File: config.mk
export PLATFORM = asap7
export DESIGN_NAME = gpu_frame_reader
export DESIGN_NICKNAME = d
export VERILOG_FILES = /design/src/rtl/gpu_pkg.sv /design/src/rtl/pixel_fifo.sv /design/src/rtl/gpu_frame_reader.sv
export SDC_FILE = /design/constraint.sdc
export NUM_CORES = 1
export LEC_CHECK = 0
export BUFFER_PORTS_ARGS = -buffer_cell BUFx2_ASAP7_75t_R
export CAP_MARGIN = 10
export CELL_PAD_IN_SITES_DETAIL_PLACEMENT = 0
export CELL_PAD_IN_SITES_GLOBAL_PLACEMENT = 1
export CORE_ASPECT_RATIO = 1.75
export CORE_UTILIZATION = 30
export CORNER = WC
export CTS_CLUSTER_DIAMETER = 10
export CTS_CLUSTER_SIZE = 8
export DETAILED_ROUTE_END_ITERATION = 10
export GPL_TIMING_DRIVEN = 0
export PLACE_DENSITY = 0.59
export SLEW_MARGIN = 20
export SYNTH_ARGS = -nofsm -noshare
export SYNTH_HDL_FRONTEND = slang
export SYNTH_HIERARCHICAL = 1
export SYNTH_MINIMUM_KEEP_SIZE = 0
export SYNTH_SLANG_ARGS = --single-unit
File: constraint.sdc
# times in ps, capacitances in fF
create_clock -name clk -period 730 [get_ports clk]
set_input_delay 109.5 -clock clk [delete_from_list [all_inputs] [get_ports clk]]
set_output_delay 109.5 -clock clk [all_outputs]
set_load 2 [all_outputs]
File: src/rtl/gpu_pkg.sv
// rtl/gpu_pkg.sv - shared types and defaults for the GPU frame reader
package gpu_pkg;

    localparam int          DEF_IMG_W     = 100;
    localparam int          DEF_IMG_H     = 100;
    localparam logic [15:0] DEF_BASE_ADDR = 16'h0000;

    typedef logic [7:0] pixel_t;

    typedef enum logic [2:0] {
        ST_IDLE,
        ST_ISSUE,
        ST_WAIT,
        ST_CAPTURE,
        ST_DRAIN
    } state_t;

endpackage

File: src/rtl/pixel_fifo.sv
// rtl/pixel_fifo.sv - synchronous prefetch FIFO holding {last, pixel} entries
// Head entry is read straight from registered storage so consumers never see the RAM data path.
module pixel_fifo #(
    parameter int WIDTH = 9,
    parameter int DEPTH = 4
) (
    input  logic                       clk_i,
    input  logic                       rst_ni,
    input  logic                       flush_i,
    input  logic                       push_i,
    input  logic [WIDTH-1:0]           wdata_i,
    input  logic                       pop_i,
    output logic [WIDTH-1:0]           rdata_o,
    output logic                       full_o,
    output logic                       empty_o,
    output logic [$clog2(DEPTH+1)-1:0] count_o
);

    localparam int AW = $clog2(DEPTH);
    localparam int CW = $clog2(DEPTH + 1);

    logic [WIDTH-1:0] mem_q [DEPTH];
    logic [AW-1:0]    wr_ptr_q;
    logic [AW-1:0]    rd_ptr_q;
    logic [CW-1:0]    count_q;
    logic [CW-1:0]    count_d;
    logic             do_push;
    logic             do_pop;

    assign full_o  = (count_q == CW'(DEPTH));
    assign empty_o = (count_q == '0);
    assign count_o = count_q;
    assign rdata_o = mem_q[rd_ptr_q];
    assign do_push = push_i && !full_o;
    assign do_pop  = pop_i && !empty_o;

    always_comb begin
        count_d = count_q;
        case ({do_push, do_pop})
            2'b10:   count_d = count_q + CW'(1);
            2'b01:   count_d = count_q - CW'(1);
            default: count_d = count_q;
        endcase
    end

    always_ff @(posedge clk_i or negedge rst_ni) begin
        if (!rst_ni) begin
            wr_ptr_q <= '0;
            rd_ptr_q <= '0;
            count_q  <= '0;
        end else if (flush_i) begin
            wr_ptr_q <= '0;
            rd_ptr_q <= '0;
            count_q  <= '0;
        end else begin
            if (do_push) wr_ptr_q <= wr_ptr_q + AW'(1);
            if (do_pop)  rd_ptr_q <= rd_ptr_q + AW'(1);
            count_q <= count_d;
        end
    end

    always_ff @(posedge clk_i) begin
        if (do_push) mem_q[wr_ptr_q] <= wdata_i;
    end

endmodule

File: src/rtl/gpu_frame_reader.sv
// rtl/gpu_frame_reader.sv - walks one image frame over the GPU read port and streams pixels
// One read in flight at a time; the prefetch FIFO absorbs consumer backpressure.
module gpu_frame_reader
    import gpu_pkg::*;
#(
    parameter int          IMG_W      = DEF_IMG_W,
    parameter int          IMG_H      = DEF_IMG_H,
    parameter logic [15:0] BASE_ADDR  = DEF_BASE_ADDR,
    parameter int          RD_LATENCY = 1,
    parameter int          FIFO_DEPTH = 4
) (
    input  logic        clk,
    input  logic        rst,
    input  logic        start,
    input  logic        abort,
    input  logic        src_sel,
    output logic [15:0] gpu_address,
    input  logic [31:0] gpu_data,
    input  logic [31:0] gpu_data_rom,
    output pixel_t      pix_data,
    output logic        pix_valid,
    input  logic        pix_ready,
    output logic        pix_last,
    output logic        busy,
    output logic        frame_done
);

    localparam int NPIX = IMG_W * IMG_H;
    localparam int CW   = $clog2(NPIX + 1);
    localparam int WCW  = (RD_LATENCY > 1) ? $clog2(RD_LATENCY) : 1;
    localparam int FCW  = $clog2(FIFO_DEPTH + 1);
    localparam logic [CW-1:0]  LAST_IDX = CW'(NPIX - 1);
    localparam logic [WCW-1:0] WAIT_END = WCW'(RD_LATENCY - 2);

    state_t         state_q, state_d;
    logic [15:0]    addr_q, addr_d;
    logic [CW-1:0]  fetch_q, fetch_d;
    logic [WCW-1:0] wait_q, wait_d;
    logic           src_q, src_d;
    logic           done_q, done_d;

    logic           fifo_push, fifo_pop, fifo_flush;
    logic           fifo_full, fifo_empty;
    logic [FCW-1:0] fifo_count;
    logic [8:0]     fifo_wdata, fifo_rdata;
    pixel_t         word_px;
    logic           unused_hi;

    assign unused_hi  = ^{gpu_data[31:8], gpu_data_rom[31:8]};
    assign word_px    = src_q ? gpu_data_rom[7:0] : gpu_data[7:0];
    assign fifo_wdata = {fetch_q == LAST_IDX, word_px};
    assign fifo_pop   = pix_ready && !fifo_empty;

    pixel_fifo #(
        .WIDTH (9),
        .DEPTH (FIFO_DEPTH)
    ) u_fifo (
        .clk_i   (clk),
        .rst_ni  (rst),
        .flush_i (fifo_flush),
        .push_i  (fifo_push),
        .wdata_i (fifo_wdata),
        .pop_i   (fifo_pop),
        .rdata_o (fifo_rdata),
        .full_o  (fifo_full),
        .empty_o (fifo_empty),
        .count_o (fifo_count)
    );

    always_comb begin
        state_d    = state_q;
        addr_d     = addr_q;
        fetch_d    = fetch_q;
        wait_d     = wait_q;
        src_d      = src_q;
        done_d     = 1'b0;
        fifo_push  = 1'b0;
        fifo_flush = 1'b0;
        if (abort) begin
            state_d    = ST_IDLE;
            fetch_d    = '0;
            wait_d     = '0;
            fifo_flush = 1'b1;
        end else begin
            case (state_q)
                ST_IDLE: begin
                    if (start) begin
                        src_d   = src_sel;
                        addr_d  = BASE_ADDR;
                        fetch_d = '0;
                        wait_d  = '0;
                        state_d = ST_ISSUE;
                    end
                end
                ST_ISSUE: begin
                    if (fifo_count != FCW'(FIFO_DEPTH))
                        state_d = (RD_LATENCY > 1) ? ST_WAIT : ST_CAPTURE;
                end
                ST_WAIT: begin
                    if (wait_q == WAIT_END) begin
                        wait_d  = '0;
                        state_d = ST_CAPTURE;
                    end else begin
                        wait_d = wait_q + WCW'(1);
                    end
                end
                ST_CAPTURE: begin
                    fifo_push = !fifo_full;
                    fetch_d   = fetch_q + CW'(1);
                    // Address stays on the final word so IDLE shows the last one read.
                    if (fetch_q == LAST_IDX) begin
                        state_d = ST_DRAIN;
                    end else begin
                        addr_d  = addr_q + 16'd1;
                        state_d = ST_ISSUE;
                    end
                end
                ST_DRAIN: begin
                    if (fifo_pop && fifo_rdata[8]) begin
                        done_d  = 1'b1;
                        state_d = ST_IDLE;
                    end
                end
                default: state_d = ST_IDLE;
            endcase
        end
    end

    always_ff @(posedge clk or negedge rst) begin
        if (!rst) begin
            state_q <= ST_IDLE;
            addr_q  <= BASE_ADDR;
            fetch_q <= '0;
            wait_q  <= '0;
            src_q   <= 1'b0;
            done_q  <= 1'b0;
        end else begin
            state_q <= state_d;
            addr_q  <= addr_d;
            fetch_q <= fetch_d;
            wait_q  <= wait_d;
            src_q   <= src_d;
            done_q  <= done_d;
        end
    end

    assign gpu_address = addr_q;
    assign pix_valid   = !fifo_empty;
    assign pix_data    = fifo_empty ? 8'h00 : fifo_rdata[7:0];
    assign pix_last    = !fifo_empty && fifo_rdata[8];
    assign busy        = (state_q != ST_IDLE);
    assign frame_done  = done_q;

endmodule
File: asap7_excerpts/config.mk
# Some lines of asap7/config.mk
# A value set with ?= is a default, which the design's own settings replace.
export DONT_USE_CELLS          = *x1p*_ASAP7* *xp*_ASAP7*
export DONT_USE_CELLS          += SDF* ICG*
export IO_PLACER_H             ?= M4
export IO_PLACER_V             ?= M5
export MIN_ROUTING_LAYER       ?= M2
export MIN_CLK_ROUTING_LAYER   ?= M4
export MAX_ROUTING_LAYER       ?= M7
File: asap7_excerpts/tech.lef
# Some lines of asap7/lef/asap7_tech_1x_201209.lef
LAYER M1
  TYPE ROUTING ;
  DIRECTION VERTICAL ;
  PITCH 0.036 ;
  WIDTH 0.018 ;
END M1
LAYER M2
  TYPE ROUTING ;
  DIRECTION HORIZONTAL ;
  WIDTH 0.018 ;
  PITCH 0.045 0.036 ;
END M2
LAYER M3
  TYPE ROUTING ;
  DIRECTION VERTICAL ;
  PITCH 0.036 ;
  WIDTH 0.018 ;
END M3
LAYER M4
  TYPE ROUTING ;
  DIRECTION HORIZONTAL ;
  PITCH 0.048 ;
  WIDTH 0.024 ;
END M4
LAYER M5
  TYPE ROUTING ;
  DIRECTION VERTICAL ;
  PITCH 0.048 ;
  WIDTH 0.024 ;
END M5
LAYER M6
  TYPE ROUTING ;
  DIRECTION HORIZONTAL ;
  PITCH 0.064 ;
  WIDTH 0.032 ;
END M6
LAYER M7
  TYPE ROUTING ;
  DIRECTION VERTICAL ;
  PITCH 0.064 ;
  WIDTH 0.032 ;
  TYPE ROUTING ;
  DIRECTION VERTICAL ;
END M7
# Some lines of asap7/lef/asap7sc7p5t_28_R_1x_220121a.lef
SITE asap7sc7p5t
  CLASS CORE ;
  SIZE 0.054 BY 0.270 ;
END asap7sc7p5t
File: asap7_excerpts/setRC.tcl
# Some lines of asap7/setRC.tcl
# kohm/um and fF/um, for estimates until the routed wires are extracted.
set_layer_rc -layer M2 -resistance 4.62311E-02 -capacitance 1.84542E-01
set_layer_rc -layer M3 -resistance 3.63251E-02 -capacitance 1.53955E-01
set_layer_rc -layer M4 -resistance 2.03083E-02 -capacitance 1.89434E-01
set_layer_rc -layer M5 -resistance 1.93005E-02 -capacitance 1.71593E-01
set_layer_rc -layer M6 -resistance 1.18619E-02 -capacitance 1.76146E-01
set_layer_rc -layer M7 -resistance 1.25311E-02 -capacitance 1.47030E-01
set_wire_rc -signal -resistance 3.23151E-02 -capacitance 1.73323E-01
set_wire_rc -clock -resistance 5.13971E-02 -capacitance 1.44549E-01
File: asap7_excerpts/cells.lib
/* An excerpt, not the whole library; the values are those that the flow read. Cells: for some kinds
   of gate, the type with the most total area after synthesis (run 1). Some cells of the worst setup
   path after layout (run 1) are included. Delay tables are given for some arcs of that path.
   Further tables are examples, with their first few index points only. All files have the units and
   conditions of the first. Other cells, attributes and tables are omitted. */
/* asap7/lib/NLDM/asap7sc7p5t_AO_RVT_SS_nldm_211120.lib.gz */
library (asap7sc7p5t_AO_RVT_SS_nldm_211120) {
  delay_model : table_lookup;
  capacitive_load_unit (1,ff);
  leakage_power_unit : "1pW";
  time_unit : "1ps";
  voltage_unit : "1V";
  nom_temperature : 100;
  nom_voltage : 0.63;
  operating_conditions (PVT_0P63V_100C) {
    process : 1;
    temperature : 100;
    voltage : 0.63;
  }
  cell (AO21x1_ASAP7_75t_R) {
    area : 0.08748;
    leakage_power () {
      value : 1595.57;
    }
    pin (Y) {
      direction : output;
      function : "(A1 * A2) + (B)";
      max_capacitance : 46.08;
    }
    pin (A1) {
      direction : input;
      capacitance : 0.514506;
      rise_capacitance : 0.514506;
      fall_capacitance : 0.50706;
    }
    pin (A2) {
      direction : input;
      capacitance : 0.528252;
      rise_capacitance : 0.528014;
      fall_capacitance : 0.528252;
    }
    pin (B) {
      direction : input;
      capacitance : 0.529141;
      rise_capacitance : 0.525341;
      fall_capacitance : 0.529141;
    }
  }
}
/* asap7/lib/NLDM/asap7sc7p5t_INVBUF_RVT_SS_nldm_220122.lib.gz */
library (asap7sc7p5t_INVBUF_RVT_SS_nldm_211120) {
  lu_table_template (delay_template_7x7_x1) {
    variable_1 : input_net_transition;
    variable_2 : total_output_net_capacitance;
  }
  cell (BUFx2_ASAP7_75t_R) {
    area : 0.0729;
    pin (Y) {
      direction : output;
      function : "A";
      max_capacitance : 92.16;
      timing () {
        related_pin : "A";
        timing_sense : positive_unate;
        timing_type : combinational;
        cell_rise (delay_template_7x7_x1) {
          index_1 ("5, 10, 20, 40, 80, 160, 320");
          index_2 ("1.44, 2.88, 5.76, 11.52, 23.04, 46.08, 92.16");
          values ( \
            "24.4071, 29.7048, 39.3654, 58.0474, 95.0163, 168.819, 316.285", \
            "26.3042, 31.6256, 41.1868, 59.9505, 96.839, 170.67, 318.201", \
            "29.897, 35.1704, 44.8399, 63.53, 100.531, 174.337, 321.807", \
            "36.702, 41.9959, 51.6744, 70.2806, 107.291, 181.112, 328.579", \
            "46.8935, 52.3365, 62.1418, 80.8792, 117.768, 191.583, 339.081", \
            "60.9308, 66.7068, 76.5867, 95.437, 132.318, 205.994, 353.48", \
            "79.8397, 86.3696, 96.8407, 115.442, 152.355, 226.391, 373.977" \
          );
        }
      }
    }
    pin (A) {
      direction : input;
      capacitance : 0.5065;
      rise_capacitance : 0.5065;
      fall_capacitance : 0.506375;
    }
  }
}
/* asap7/lib/NLDM/asap7sc7p5t_SEQ_RVT_SS_nldm_220123.lib */
library (asap7sc7p5t_SEQ_RVT_SS_nldm_220123) {
  lu_table_template (delay_template_7x7) {
    variable_1 : input_net_transition;
    variable_2 : total_output_net_capacitance;
  }
  power_lut_template (passive_power_template_7x1) {
    variable_1 : input_transition_time;
  }
  cell (DFFASRHQNx1_ASAP7_75t_R) {
    area : 0.37908;
    leakage_power () {
      value : 4004.39;
    }
    pin (QN) {
      direction : output;
      function : "IQN";
      max_capacitance : 46.08;
      timing () {
        related_pin : "CLK";
        timing_sense : non_unate;
        timing_type : rising_edge;
        cell_fall (delay_template_7x7) {
          index_1 ("5, 10, 20, 40, 80, 160, 320");
          index_2 ("0.72, 1.44, 2.88, 5.76, 11.52, 23.04, 46.08");
          values ( \
            "80.3453, 89.6984, 103.894, 124.444, 157.11, 215.258, 327.35", \
            "82.1774, 91.5516, 105.75, 126.286, 158.988, 217.08, 329.112", \
            "85.879, 95.2297, 109.433, 129.978, 162.66, 220.817, 332.963", \
            "92.7843, 102.134, 116.347, 136.878, 169.595, 227.733, 339.94", \
            "103.8, 113.186, 127.4, 147.952, 180.674, 238.76, 350.848", \
            "119.48, 128.851, 143.06, 163.615, 196.357, 254.443, 366.515", \
            "141.763, 151.05, 165.217, 185.76, 218.484, 276.574, 388.898" \
          );
        }
      }
    }
    pin (CLK) {
      direction : input;
      capacitance : 0.433982;
      rise_capacitance : 0.433982;
      fall_capacitance : 0.433396;
      internal_power () {
        when : "(!D * !RESETN * !SETN * !QN)";
        rise_power (passive_power_template_7x1) {
          index_1 ("5, 10, 20");
          values ( \
            "0.212268, 0.210696, 0.208206" \
          );
        }
      }
    }
    pin (D) {
      direction : input;
      capacitance : 0.527811;
      rise_capacitance : 0.527811;
      fall_capacitance : 0.521693;
    }
    pin (RESETN) {
      direction : input;
      capacitance : 0.704025;
      rise_capacitance : 0.704025;
      fall_capacitance : 0.701066;
    }
    pin (SETN) {
      direction : input;
      capacitance : 1.02641;
      rise_capacitance : 1.02641;
      fall_capacitance : 1.0259;
    }
    ff (IQN,IQNN) {
      clear : "!SETN";
      clocked_on : "CLK";
      next_state : "!D";
      preset : "!RESETN";
    }
  }
}
/* asap7/lib/NLDM/asap7sc7p5t_SIMPLE_RVT_SS_nldm_211120.lib.gz */
library (asap7sc7p5t_SIMPLE_RVT_SS_nldm_211120) {
  lu_table_template (delay_template_7x7_x1) {
    variable_1 : input_net_transition;
    variable_2 : total_output_net_capacitance;
  }
  cell (NOR2x1_ASAP7_75t_R) {
    area : 0.08748;
    leakage_power () {
      value : 1352.53;
    }
    pin (Y) {
      direction : output;
      function : "(!A * !B)";
      max_capacitance : 46.08;
    }
    pin (A) {
      direction : input;
      capacitance : 0.940205;
      rise_capacitance : 0.913092;
      fall_capacitance : 0.940205;
    }
    pin (B) {
      direction : input;
      capacitance : 0.955654;
      rise_capacitance : 0.955654;
      fall_capacitance : 0.953931;
    }
  }
  cell (OR2x2_ASAP7_75t_R) {
    area : 0.08748;
    pin (Y) {
      direction : output;
      function : "(A) + (B)";
      max_capacitance : 92.16;
      timing () {
        related_pin : "B";
        timing_sense : positive_unate;
        timing_type : combinational;
        cell_rise (delay_template_7x7_x1) {
          index_1 ("5, 10, 20, 40, 80, 160, 320");
          index_2 ("1.44, 2.88, 5.76, 11.52, 23.04, 46.08, 92.16");
          values ( \
            "25.4373, 30.8052, 40.5336, 59.2504, 96.2516, 170.067, 317.613", \
            "27.3071, 32.6016, 42.3941, 61.0974, 98.2125, 171.942, 319.469", \
            "30.8943, 36.2329, 45.9611, 64.6709, 101.709, 175.532, 323.074", \
            "37.8395, 43.1584, 52.8576, 71.5199, 108.34, 182.197, 329.742", \
            "48.3695, 53.9155, 63.707, 82.4349, 119.247, 193.085, 340.648", \
            "63.1556, 69.0003, 79.1139, 97.7173, 134.68, 208.346, 355.525", \
            "83.7985, 90.4049, 100.819, 119.657, 156.836, 230.516, 378.034" \
          );
        }
      }
    }
    pin (A) {
      direction : input;
      capacitance : 0.473034;
      rise_capacitance : 0.464643;
      fall_capacitance : 0.473034;
    }
    pin (B) {
      direction : input;
      capacitance : 0.486821;
      rise_capacitance : 0.486821;
      fall_capacitance : 0.485815;
    }
  }
}
== Use of the excerpt's cells after synthesis (run 1) ==
{| class="wikitable"
|+ Instances and area
! library cell !! number !! area (um^2)
|-
| DFFASRHQNx1 || 43 || 16.300
|-
| AO21x1 || 73 || 6.386
|-
| NOR2x1 || 39 || 3.412
|-
| BUFx2 || 15 || 1.094
|-
| OR2x2 || 6 || 0.525
|-
| types not in the excerpt (36) || 355 || 39.920
|-
| all cells || 531 || 67.637
|}

== Cell delays on the worst setup path of the routed design (run 1) ==
With extracted wires. A load is pins plus wire; the timer also models wire resistance, so a delay can differ from the table's value at that load.

* Path type: reg-to-reg
* Launch clock arrival: 96.5 ps

{| class="wikitable"
|+ Arc by arc
! library cell !! arc !! edge in and out !! input wire delay (ps) !! input slew (ps) !! load (fF) !! arc delay (ps) !! output arrival (ps)
|-
| DFFASRHQNx1 || CLK to QN || rise to fall || 0.0 || 38.8 || 0.60 || 90.8 || 187.3
|-
| BUFx3 || A to Y || fall to fall || 0.0 || 32.7 || 6.05 || 43.8 || 231.1
|-
| INVx1 || A to Y || fall to rise || 0.6 || 28.3 || 2.76 || 31.6 || 263.3
|-
| OR3x1 || A to Y || rise to rise || 0.3 || 46.4 || 5.35 || 60.3 || 323.9
|-
| OR2x2 || B to Y || rise to rise || 0.5 || 85.1 || 0.52 || 45.7 || 370.1
|-
| BUFx2 || A to Y || rise to rise || 0.0 || 14.0 || 10.29 || 55.9 || 426.1
|-
| NOR2x1 || B to Y || rise to fall || 0.4 || 83.1 || 4.02 || 53.6 || 480.1
|-
| OA211x2 || C to Y || fall to fall || 0.3 || 60.3 || 2.26 || 78.8 || 559.2
|-
| BUFx12f || A to Y || fall to fall || 0.1 || 28.7 || 13.89 || 35.7 || 595.0
|-
| BUFx12f || A to Y || fall to fall || 3.7 || 24.2 || 9.90 || 31.9 || 630.6
|-
| NOR2x2 || B to Y || fall to rise || 3.1 || 20.6 || 0.59 || 13.9 || 647.7
|-
| OA21x2 || B to Y || rise to rise || 0.0 || 18.5 || 0.61 || 31.5 || 679.2
|}

* Data arrival time: 679.3 ps
* Required time: 803.9 ps
* Slack: 124.6 ps

==> flow_summary.yaml, run 1 <==
flow_run:
  maxCapViolations: 0
drt:
  vias_per_cell: 6.30
  antenna_left: 0
  vias: 4952
  wl_um: 1610
  firstDrtPassIters: 4
  drt-initial-drc-count: 83
  avgRoutedWirePerCell_um: 2.04
  drc: 0
global_route:
  grt_start_max_net_pins: 22
  grt_overflow_total: 0
  m2_usage: 0.138
  grt_pass1_vias: 4728
  track_usage: 0.0693
  grt_util_m3: 0.160
  grt_pass1_wl_um: 2520
  m4_usage: 0.0172
  top_usage_layer: "M3"
sta:
  clock_skew_ps: 8.36
  max_freq_mhz: 1650
  setup_viol: 0
  period_share: 0.829
  tightest_slew_ps: 150
  rsz0062_at_grt: "false"
  whs_ps: 19.2
  period_needed_ps: 605
  finalHoldViolCount: 0
  fin_setup_tns_ps: 0
  max_slew_margin: 0.531
  finalMaxSlewViolations: 0
floorplan:
  start_util: 0.304
  core_um2: 222
  rows: 73
  top_level_ports: 98
  die_height_um: 21.9
  die_w_um: 13.4
  dieArea_um2: 292
yosys:
  synth_cells: 531
  yosysWarningCount: 33
  syn-cell-area_um2: 67.6
  ys_types: 41
  synth_seq_cells: 79
  ys.flop_type: "DFFASRHQNx1"
  syn_area_per_cell_um2: 0.127
  async_flop_share: 0.544
  ys_seq_area_frac: 0.396
finish:
  syn2layout_area_growth_pct: 18.0
  multi_input_area_um2: 34.2
  final_common_cell: "AO21x1"
  layout.nets: 705
  num_antenna_cells: 0
  drive_gt1_frac: 0.311
  ff_latch_area_um2: 26.8
  final_cell_mix: "AO21x1 (73), INVx1 (70), BUFx2 (64), DFFASRHQNx1 (43), TIEHIx1 (43)"
  fill_cells: 1128
  stdcell_count: 786
  fin_util: 0.359
clock_network:
  cts_buffers: 9
  clk_pin_slew_worst_paths_ps: 40
  cts_tree: "done"
  h-tree-depth: 3
  worstSkewPairLatency_ps: 99
  cts_root_buf: "BUFx4"
  cts_hold_repair.buffers: 1
  clkSinkCount: 79
  cts_setup_buffers: 0
  postCtsResizedCells: 0
  clk_path_buf_depth: 2
placement:
  dpl.hpwl_um: 1230
  dp_cells: 769
  io_buffers: 49
  routabilityCongestion: 0.500
worst_setup_path:
  crit_required_ps: 804
  crit_fanout: 10
  startpoint: "state_q[2]"
  start_kind: "register"
  cpMostUsedCell: "BUFx12f"
  critPathSlowestCell: "DFFASRHQNx1"
  timing.rr.start: "state_q[2]"
  path_class: "register to register"
  crit_chain: "BUFx3, INVx1, OR3x1, OR2x2, BUFx2, NOR2x1, OA211x2, BUFx12f, BUFx12f, NOR2x2, OA21x2"
  cp_slowest_stage_delay_ps: 91
  crit_family: "buffers and inverters"
  critPathBufInv: 5
  cp-end-kind: "register"
  arrival_ps: 679
power_and_ir_drop:
  leakage_uw: 0.991
  p_total_uw: 289
  p_per_area_nw_per_um2: 3620
  vdd_drop_max_mv: 2.15
status:
  outcome: "completed"
worst_hold_path:
  hp-class: "input pin to asynchronous set/reset pin"
==> cells by family (layout without fill, tap and decap cells) <==
family                 after synthesis  after routing  synth area share
AND/OR/NAND/NOR                    191            191             0.260
other                                2             43           0.00129
buffers and inverters              101            169            0.0972
flip-flops                          79             79             0.396
XOR/XNOR                             5              5            0.0121
AO/OA/AOI/OAI                      153            153             0.233
==> where the power goes <==
| group | total [µW] | switching [µW] | internal [µW] |
|---|---|---|---|
| registers | 114 | 10.6 | 103 |
| clock network | 72.6 | 39.5 | 33.1 |
| logic | 103 | 50.5 | 51.6 |
| total | 289 | 101 | 187 |
==> layer usage <==
metal  wire [µm]  share of wire  up-vias
M1             -              -     1957
M2           585           0.36     2757
M3           906           0.56      212
M4            88          0.055       26
M5            26          0.016        0
M6             0              0        0
M7             0              0        -
==> sequential cells by signal, indices dropped and copies added, names as in the netlist <==
signal	count
state_q	3
u_fifo/mem_q	36
u_fifo/rd_ptr_q	2
src_q	1
wait_q	1
u_fifo/count_o	3
u_fifo/wr_ptr_q	2
gpu_address	16
frame_done	1
fetch_q	14
==> metrics by stage <==
stage | instance area, µm² | setup WS (ps)
floorplan | 69.4 | 203
detailed placement | 77.8 | 124
global placement | 77.3 | 128
CTS | 79.8 | 123
finish | 79.8 | 125
global route | 79.8 | 101
==> synthesized netlist by cell type (3+ instances only) <==
cell type / count / area share
AND2x2: 29 / 0.038
AND3x1: 36 / 0.047
AND4x1: 6 / 0.0091
AND5x1: 3 / 0.0052
AO21x1: 73 / 0.094
AOI21x1: 6 / 0.010
BUFx12f: 3 / 0.012
BUFx2: 15 / 0.016
BUFx3: 5 / 0.0065
BUFx6f: 5 / 0.011
DFFASRHQNx1: 43 / 0.24
DFFHQNx1: 36 / 0.16
INVx1: 70 / 0.045
NAND2x1: 28 / 0.036
NAND2x2: 3 / 0.0065
NOR2x1: 39 / 0.050
OA211x2: 25 / 0.043
OA21x2: 26 / 0.039
OAI21x1: 13 / 0.022
OR2x2: 6 / 0.0078
OR3x1: 24 / 0.031
OR4x1: 10 / 0.015
==> final timing paths <==
kind                                            to  slack, ps  cells past startpoint
max in group asynchronous               fetch_q[9]        643                      3
worst min register to register      gpu_address[2]         93                      1
worst max-delay path            u_fifo/wr_ptr_q[1]        125                     11
worst max register to register  u_fifo/wr_ptr_q[1]        125                     11
min in group clk                             src_q         40                      2
worst min-delay path                        wait_q         19                      2
==> cell type report <==
class                           instances  share of cell area
Inverter                               70              0.0384
Tap cell                              146              0.0534
Clock buffer                           11              0.0185
Buffer                                 31              0.0440
Timing Repair Buffer                   52              0.0524
Tie cell                               43              0.0236
Multi-Input combinational cell        349               0.428
Sequential cell                        79               0.336
Clock inverter                          5             0.00566
Note: power is estimated with default switching activity, not from simulation.
==> run 2, diff against run 1 <==
ABC_AREA = 1   (was unset)
PLACE_DENSITY = 0.61   (was 0.59)
clock period = 500 ps   (was 730 ps; I/O delays follow)
==> flow_summary.yaml, run 2 <==
yosys:
  synth_cells: 570
  ys_types: 33
  yosys-top-cells-count: "NAND2x1 (105), AO21x1 (55), NOR2x1 (54), INVx1 (52), DFFASRHQNx1 (43)"
  synth.top_cell.area_share: 0.221
  post-synth-top-count-cell: "NAND2x1"
  yosysTopAreaCell: "DFFASRHQNx1"
  syn_area_per_cell_um2: 0.129
  yosysWarningCount: 33
  ys_seq_area_frac: 0.363
  synthTopCellsByArea: "DFFASRHQNx1 (22%), DFFHQNx1 (14%), NAND2x1 (12%)"
  synth_seq_cells: 79
  ys.flop_type: "DFFASRHQNx1"
  syn-cell-area_um2: 73.8
  async_flop_share: 0.544
global_route:
  grt_pass1_vias: 4898
  grt_pass1_wl_um: 2510
  track_usage: 0.0635
  grt_start_max_net_pins: 17
  grt_overflow_total: 0
worst_hold_path:
  hold_start: "abort"
  hp-class: "input pin to register"
floorplan:
  top_level_ports: 98
  start_util: 0.304
  core_um2: 243
  dieArea_um2: 315
  die_height_um: 22.7
  die_w_um: 13.9
  rows: 76
finish:
  layout.nets: 775
  final_common_cell: "NAND2x1"
  fill_cells: 1272
  num_antenna_cells: 0
  ff_latch_area_um2: 26.8
  final_cell_mix: "NAND2x1 (105), BUFx2 (74), AO21x1 (55), NOR2x1 (54), INVx1 (50)"
  fin_util: 0.366
  syn2layout_area_growth_pct: 20.2
  multi_input_area_um2: 41.4
  drive_gt1_frac: 0.339
  largest_register: "u_fifo/mem_q"
  largest_reg_flops: 36
worst_setup_path:
  cp-end-kind: "output port"
  timing.rr.start: "state_q[2]"
  start_kind: "register"
  cp_slowest_stage_delay_ps: 116
  r2r_slack_ps: 15
  rr_worst_depth: 12
  cpMostUsedCell: "AO21x1"
  critPathSlowestCell: "DFFASRHQNx1"
  crit_chain: "INVx2, BUFx3, AO21x1, AO21x1, NAND2x1, AND2x2, BUFx2"
  arrival_ps: 432
  path_class: "register to output port"
  crit_fanout: 5
  critPathCapture: "pix_data[5]"
  startpoint: "u_fifo/rd_ptr_q[0]"
  reg2reg_to: "u_fifo/mem_q[2][8]"
  crit_required_ps: 425
clock_network:
  clk_pin_slew_worst_paths_ps: 42
  worstSkewPairLatency_ps: 96
  cts_buffers: 9
  clkSinkCount: 79
  clk_path_buf_depth: 2
  cts_tree: "done"
  h-tree-depth: 3
  cts_root_buf: "BUFx4"
sta:
  fin_setup_tns_ps: -27.7
  finalMaxSlewViolations: 0
  period_share: 1.01
  max_freq_mhz: 1970
  clock_skew_ps: 7.01
  tightest_slew_ps: 153
  fin_ws_ps: -6.93
  max_slew_margin: 0.523
  finalHoldViolCount: 0
  rsz0062_at_grt: "true"
  period_needed_ps: 507
  setup_viol: 5
status:
  violations: "negative setup slack"
  outcome: "finished, violations left"
power_and_ir_drop:
  vdd_drop_max_mv: 1.64
  p_total_uw: 493
  p_per_area_nw_per_um2: 5560
  leakage_uw: 1.07
drt:
  wl_um: 1620
  antenna_left: 0
  avgRoutedWirePerCell_um: 1.88
  drc: 0
  vias_per_cell: 5.86
  firstDrtPassIters: 3
  drt-initial-drc-count: 61
  vias: 5053
placement:
  io_buffers: 49
  routabilityCongestion: 0.553
  dp_slack_ps: -46.1
  dpl.hpwl_um: 1230
flow_run:
  maxCapViolations: 0
run 2: changes by cell type after synthesis, sizes merged, moves of 19 or more:
cell / before / now
NOR2: 40 / 61
NAND2: 31 / 112
OA211: 25 / 0
AND3: 36 / 4
OAI21: 13 / 36
AO21: 74 / 55
run 2: worst min path at each step:
stage | end | cells past startpoint
2_1_floorplan | fetch_q[0] | 0
4_1_cts | u_fifo/count_o[1] | 2
5_1_grt | u_fifo/count_o[1] | 2
3_5_place_dp | wait_q | 1
6_report | u_fifo/count_o[1] | 2
3_3_place_gp | fetch_q[2] | 1
run 2: layout make-up:
cell class,instances,share of cell area
Buffer,22,0.0340
Clock buffer,10,0.0123
Multi-Input combinational cell,408,0.467
Tie cell,43,0.0212
Timing Repair Buffer,83,0.0767
Inverter,59,0.0311
Tap cell,152,0.0500
Clock inverter,6,0.00608
Sequential cell,79,0.302
run 2: repair_timing:
action | CTS | global route
hold buffers | 3 | 0
pin swaps | 1 | 5
endpoints found under the setup margin | 48 | 13
endpoints found under the hold margin | 13 | 0
resized for setup | 7 | 13
gates cloned | 0 | 2
setup buffers | 7 | 20
run 2: per-stage QoR:
step | instance area (µm²) | std cells | hold WS [ps]
after floorplan | 75.6 | 611 | 46.8
after global placement | 83.6 | 812 | 90.1
after detailed placement | 84.1 | 814 | 82.4
after CTS | 86.6 | 840 | 5.94
after global routing | 88.7 | 862 | 3.77
final | 88.7 | 862 | 9.65
run 2: logic make-up (layout without fill, tap and decap cells):
group / Yosys count / after routing / share of synthesized area
other: 2 / 43 / 0.00119
and+or+nand+nor: 253 / 253 / 0.340
xor gates and xnor gates: 9 / 9 / 0.0196
buffers and inverters: 81 / 180 / 0.0753
DFF: 79 / 79 / 0.363
AOI/OAI and AO/OA: 146 / 146 / 0.201
run 2: report_power, final:
| group | total [µW] | switching, µW | leakage (µW) | internal, µW |
|---|---|---|---|---|
| combinational | 215 | 109 | 0.847 | 105 |
| sequential | 186 | 22.9 | 0.200 | 163 |
| clock | 92.5 | 56.5 | 0.0270 | 35.9 |
| total | 493 | 188 | 1.07 | 304 |
run 2: worst max-delay path: cells and delay by family (launching register included):
kind,cells,cell delay (ps)
buf+inv,3,100
flops,1,116
simple gates,2,46
compound gates,2,72
run 2: metal layers:
metal / vias to the layer above / wire length (µm) / share of wire / global-route usage
M5: 0 / 29 / 0.018 / 0.0169
M4: 29 / 74 / 0.046 / 0.0175
M6: 0 / 0 / 0 / 0
M2: 2862 / 594 / 0.37 / 0.121
M7: - / 0 / 0 / 0
M1: 2039 / - / - / -
M3: 123 / 923 / 0.57 / 0.150
==> run 3, diff against run 2 <==
--- a/constraint.sdc
+++ b/constraint.sdc
@@ -4,2 +4,2 @@
 set_output_delay 75 -clock clk [all_outputs]
-set_load 2 [all_outputs]
+set_load 1 [all_outputs]
==> flow_summary.yaml, run 3 (synthesized netlist as in run 2, its figures left out) <==
status:
  outcome: "completed"
global_route:
  grt_start_max_net_pins: 44
  grt_overflow_total: 0
  grt_pass1_wl_um: 2470
  grt_pass1_vias: 4841
  track_usage: 0.0625
finish:
  stdcell_count: 849
  largest_reg_flops: 36
  num_antenna_cells: 0
  fill_cells: 1209
  final_cell_mix: "NAND2x1 (105), BUFx2 (74), AO21x1 (55), NOR2x1 (53), INVx1 (52)"
  drive_gt1_frac: 0.326
  final_common_cell: "NAND2x1"
  layout.nets: 762
  largest_register: "u_fifo/mem_q"
  syn2layout_area_growth_pct: 18.4
worst_hold_path:
  hp-class: "input pin to asynchronous set/reset pin"
clock_network:
  clk_pin_slew_worst_paths_ps: 39
  cts_root_buf: "BUFx4"
  cts_buffers: 9
  clkSinkCount: 79
  worstSkewPairLatency_ps: 95
  h-tree-depth: 3
  cts_tree: "done"
  clk_path_buf_depth: 2
drt:
  antenna_left: 0
  drc: 0
  wl_m2_um: 579
  drt-initial-drc-count: 62
  dr_wl_m4_um: 70
  vias: 4923
  firstDrtPassIters: 4
  avgRoutedWirePerCell_um: 1.83
  wl_m3_um: 872
  vias_per_cell: 5.80
  wl_um: 1550
power_and_ir_drop:
  p_seq_frac: 0.374
  netSwitchingFraction: 0.361
  clockPowerShare: 0.212
  p_total_uw: 496
  leakage_uw: 1.03
  power.internal_uw: 316
  p_per_area_nw_per_um2: 5680
  vdd_drop_max_mv: 1.98
  power_frac_comb: 0.414
  p_switching_uw: 179
placement:
  dpl.hpwl_um: 1200
  routabilityCongestion: 0.544
  io_buffers: 49
  dp_cells: 812
  dp_slack_ps: -43.8
sta:
  period_share: 0.984
  fin_ws_ps: 8.00
  finalMaxSlewViolations: 0
  tightest_slew_ps: 222
  setup_viol: 0
  max_slew_margin: 0.307
  period_needed_ps: 492
  clock_skew_ps: 7.27
  rsz0062_at_grt: "true"
  max_freq_mhz: 2030
  finalHoldViolCount: 0
floorplan:
  die_w_um: 13.9
  rows: 76
  core_um2: 243
  die_height_um: 22.7
  start_util: 0.304
  top_level_ports: 98
  dieArea_um2: 315
worst_setup_path:
  crit_fanout: 10
  arrival_ps: 417
  cp-end-kind: "output port"
  reg2reg_to: "u_fifo/count_o[0]"
  path_class: "register to output port"
  r2r_slack_ps: 13
  crit_required_ps: 425
  timing.rr.start: "u_fifo/count_o[1]"
  rr_worst_depth: 11
  start_kind: "register"
flow_run:
  maxCapViolations: 0
## run 3: cell count changes in the layout (fill, tap and decap cells not counted), sizes merged
cell / before / now
BUF: 115 / 104
INV: 65 / 63
## run 3: repair_timing
| item | CTS | global route |
|---|---|---|
| cloned | 0 | 0 |
| gates resized for setup | 6 | 2 |
| hold buffers | 0 | 2 |
| pin swaps | 2 | 2 |
| setup endpoints to repair | 50 | 13 |
| setup buffers | 8 | 11 |
| endpoints found under the hold margin | 0 | 2 |
## run 3: metrics by stage
step           setup TNS, ps   util  area, µm²  hold WS [ps]
2_1_floorplan              0      -       75.6          46.8
3_3_place_gp            -567  0.345       83.6          89.6
3_5_place_dp            -606  0.345       83.6          93.7
4_1_cts                    0  0.356       86.3          1.14
5_1_grt                -62.6  0.360       87.4          5.39
6_report                   0  0.360       87.4          8.71
## run 3: routing by layer
layer	vias to the layer above	GRT usage	part of all wire
M7	-	0	0
M6	0	0	0
M5	0	0.0170	0.019
M4	26	0.0159	0.045
M3	131	0.144	0.56
M2	2753	0.124	0.37
M1	2013	-	-
## run 3: cell type report
| cell class | count | area, µm² | share of cell area |
|---|---|---|---|
| buffer | 22 | 2.93 | 0.0335 |
| clock buffer | 12 | 1.63 | 0.0187 |
| clock inverter | 4 | 0.321 | 0.00367 |
| inverter | 59 | 2.73 | 0.0312 |
| multi-input combinational | 408 | 41.5 | 0.474 |
| sequential | 79 | 26.8 | 0.307 |
| tap | 152 | 4.43 | 0.0507 |
| tie | 43 | 1.88 | 0.0215 |
| timing repair buffer | 70 | 5.19 | 0.0594 |
## run 3: worst max-delay path, stage by stage, from the launching register on
cell,delay [ps]
DFFASRHQNx1,100
INVx1,27
BUFx6f,37
AO21x1,34
AO21x1,36
NAND2x1,25
AND2x2,37
BUFx6f,25
## run 3: worst max path at each step
stage / startpoint / end / cells after the start
finish: u_fifo/rd_ptr_q[0] / pix_last / 7
global route: u_fifo/rd_ptr_q[0] / pix_last / 7
CTS: u_fifo/rd_ptr_q[0] / pix_last / 7
detailed placement: state_q[1] / u_fifo/mem_q[1][8] / 10
global placement: state_q[1] / u_fifo/mem_q[1][8] / 10
floorplan: state_q[1] / u_fifo/mem_q[1][8] / 10
## run 3: power groups by stage
stage / combinational, µW / clock [µW] / sequential [µW]
finish: 206 / 105 / 185
global route: 218 / 113 / 187
CTS: 204 / 107 / 186
detailed placement: 197 / 0 / 192
global placement: 196 / 0 / 192
floorplan: 162 / 0 / 189
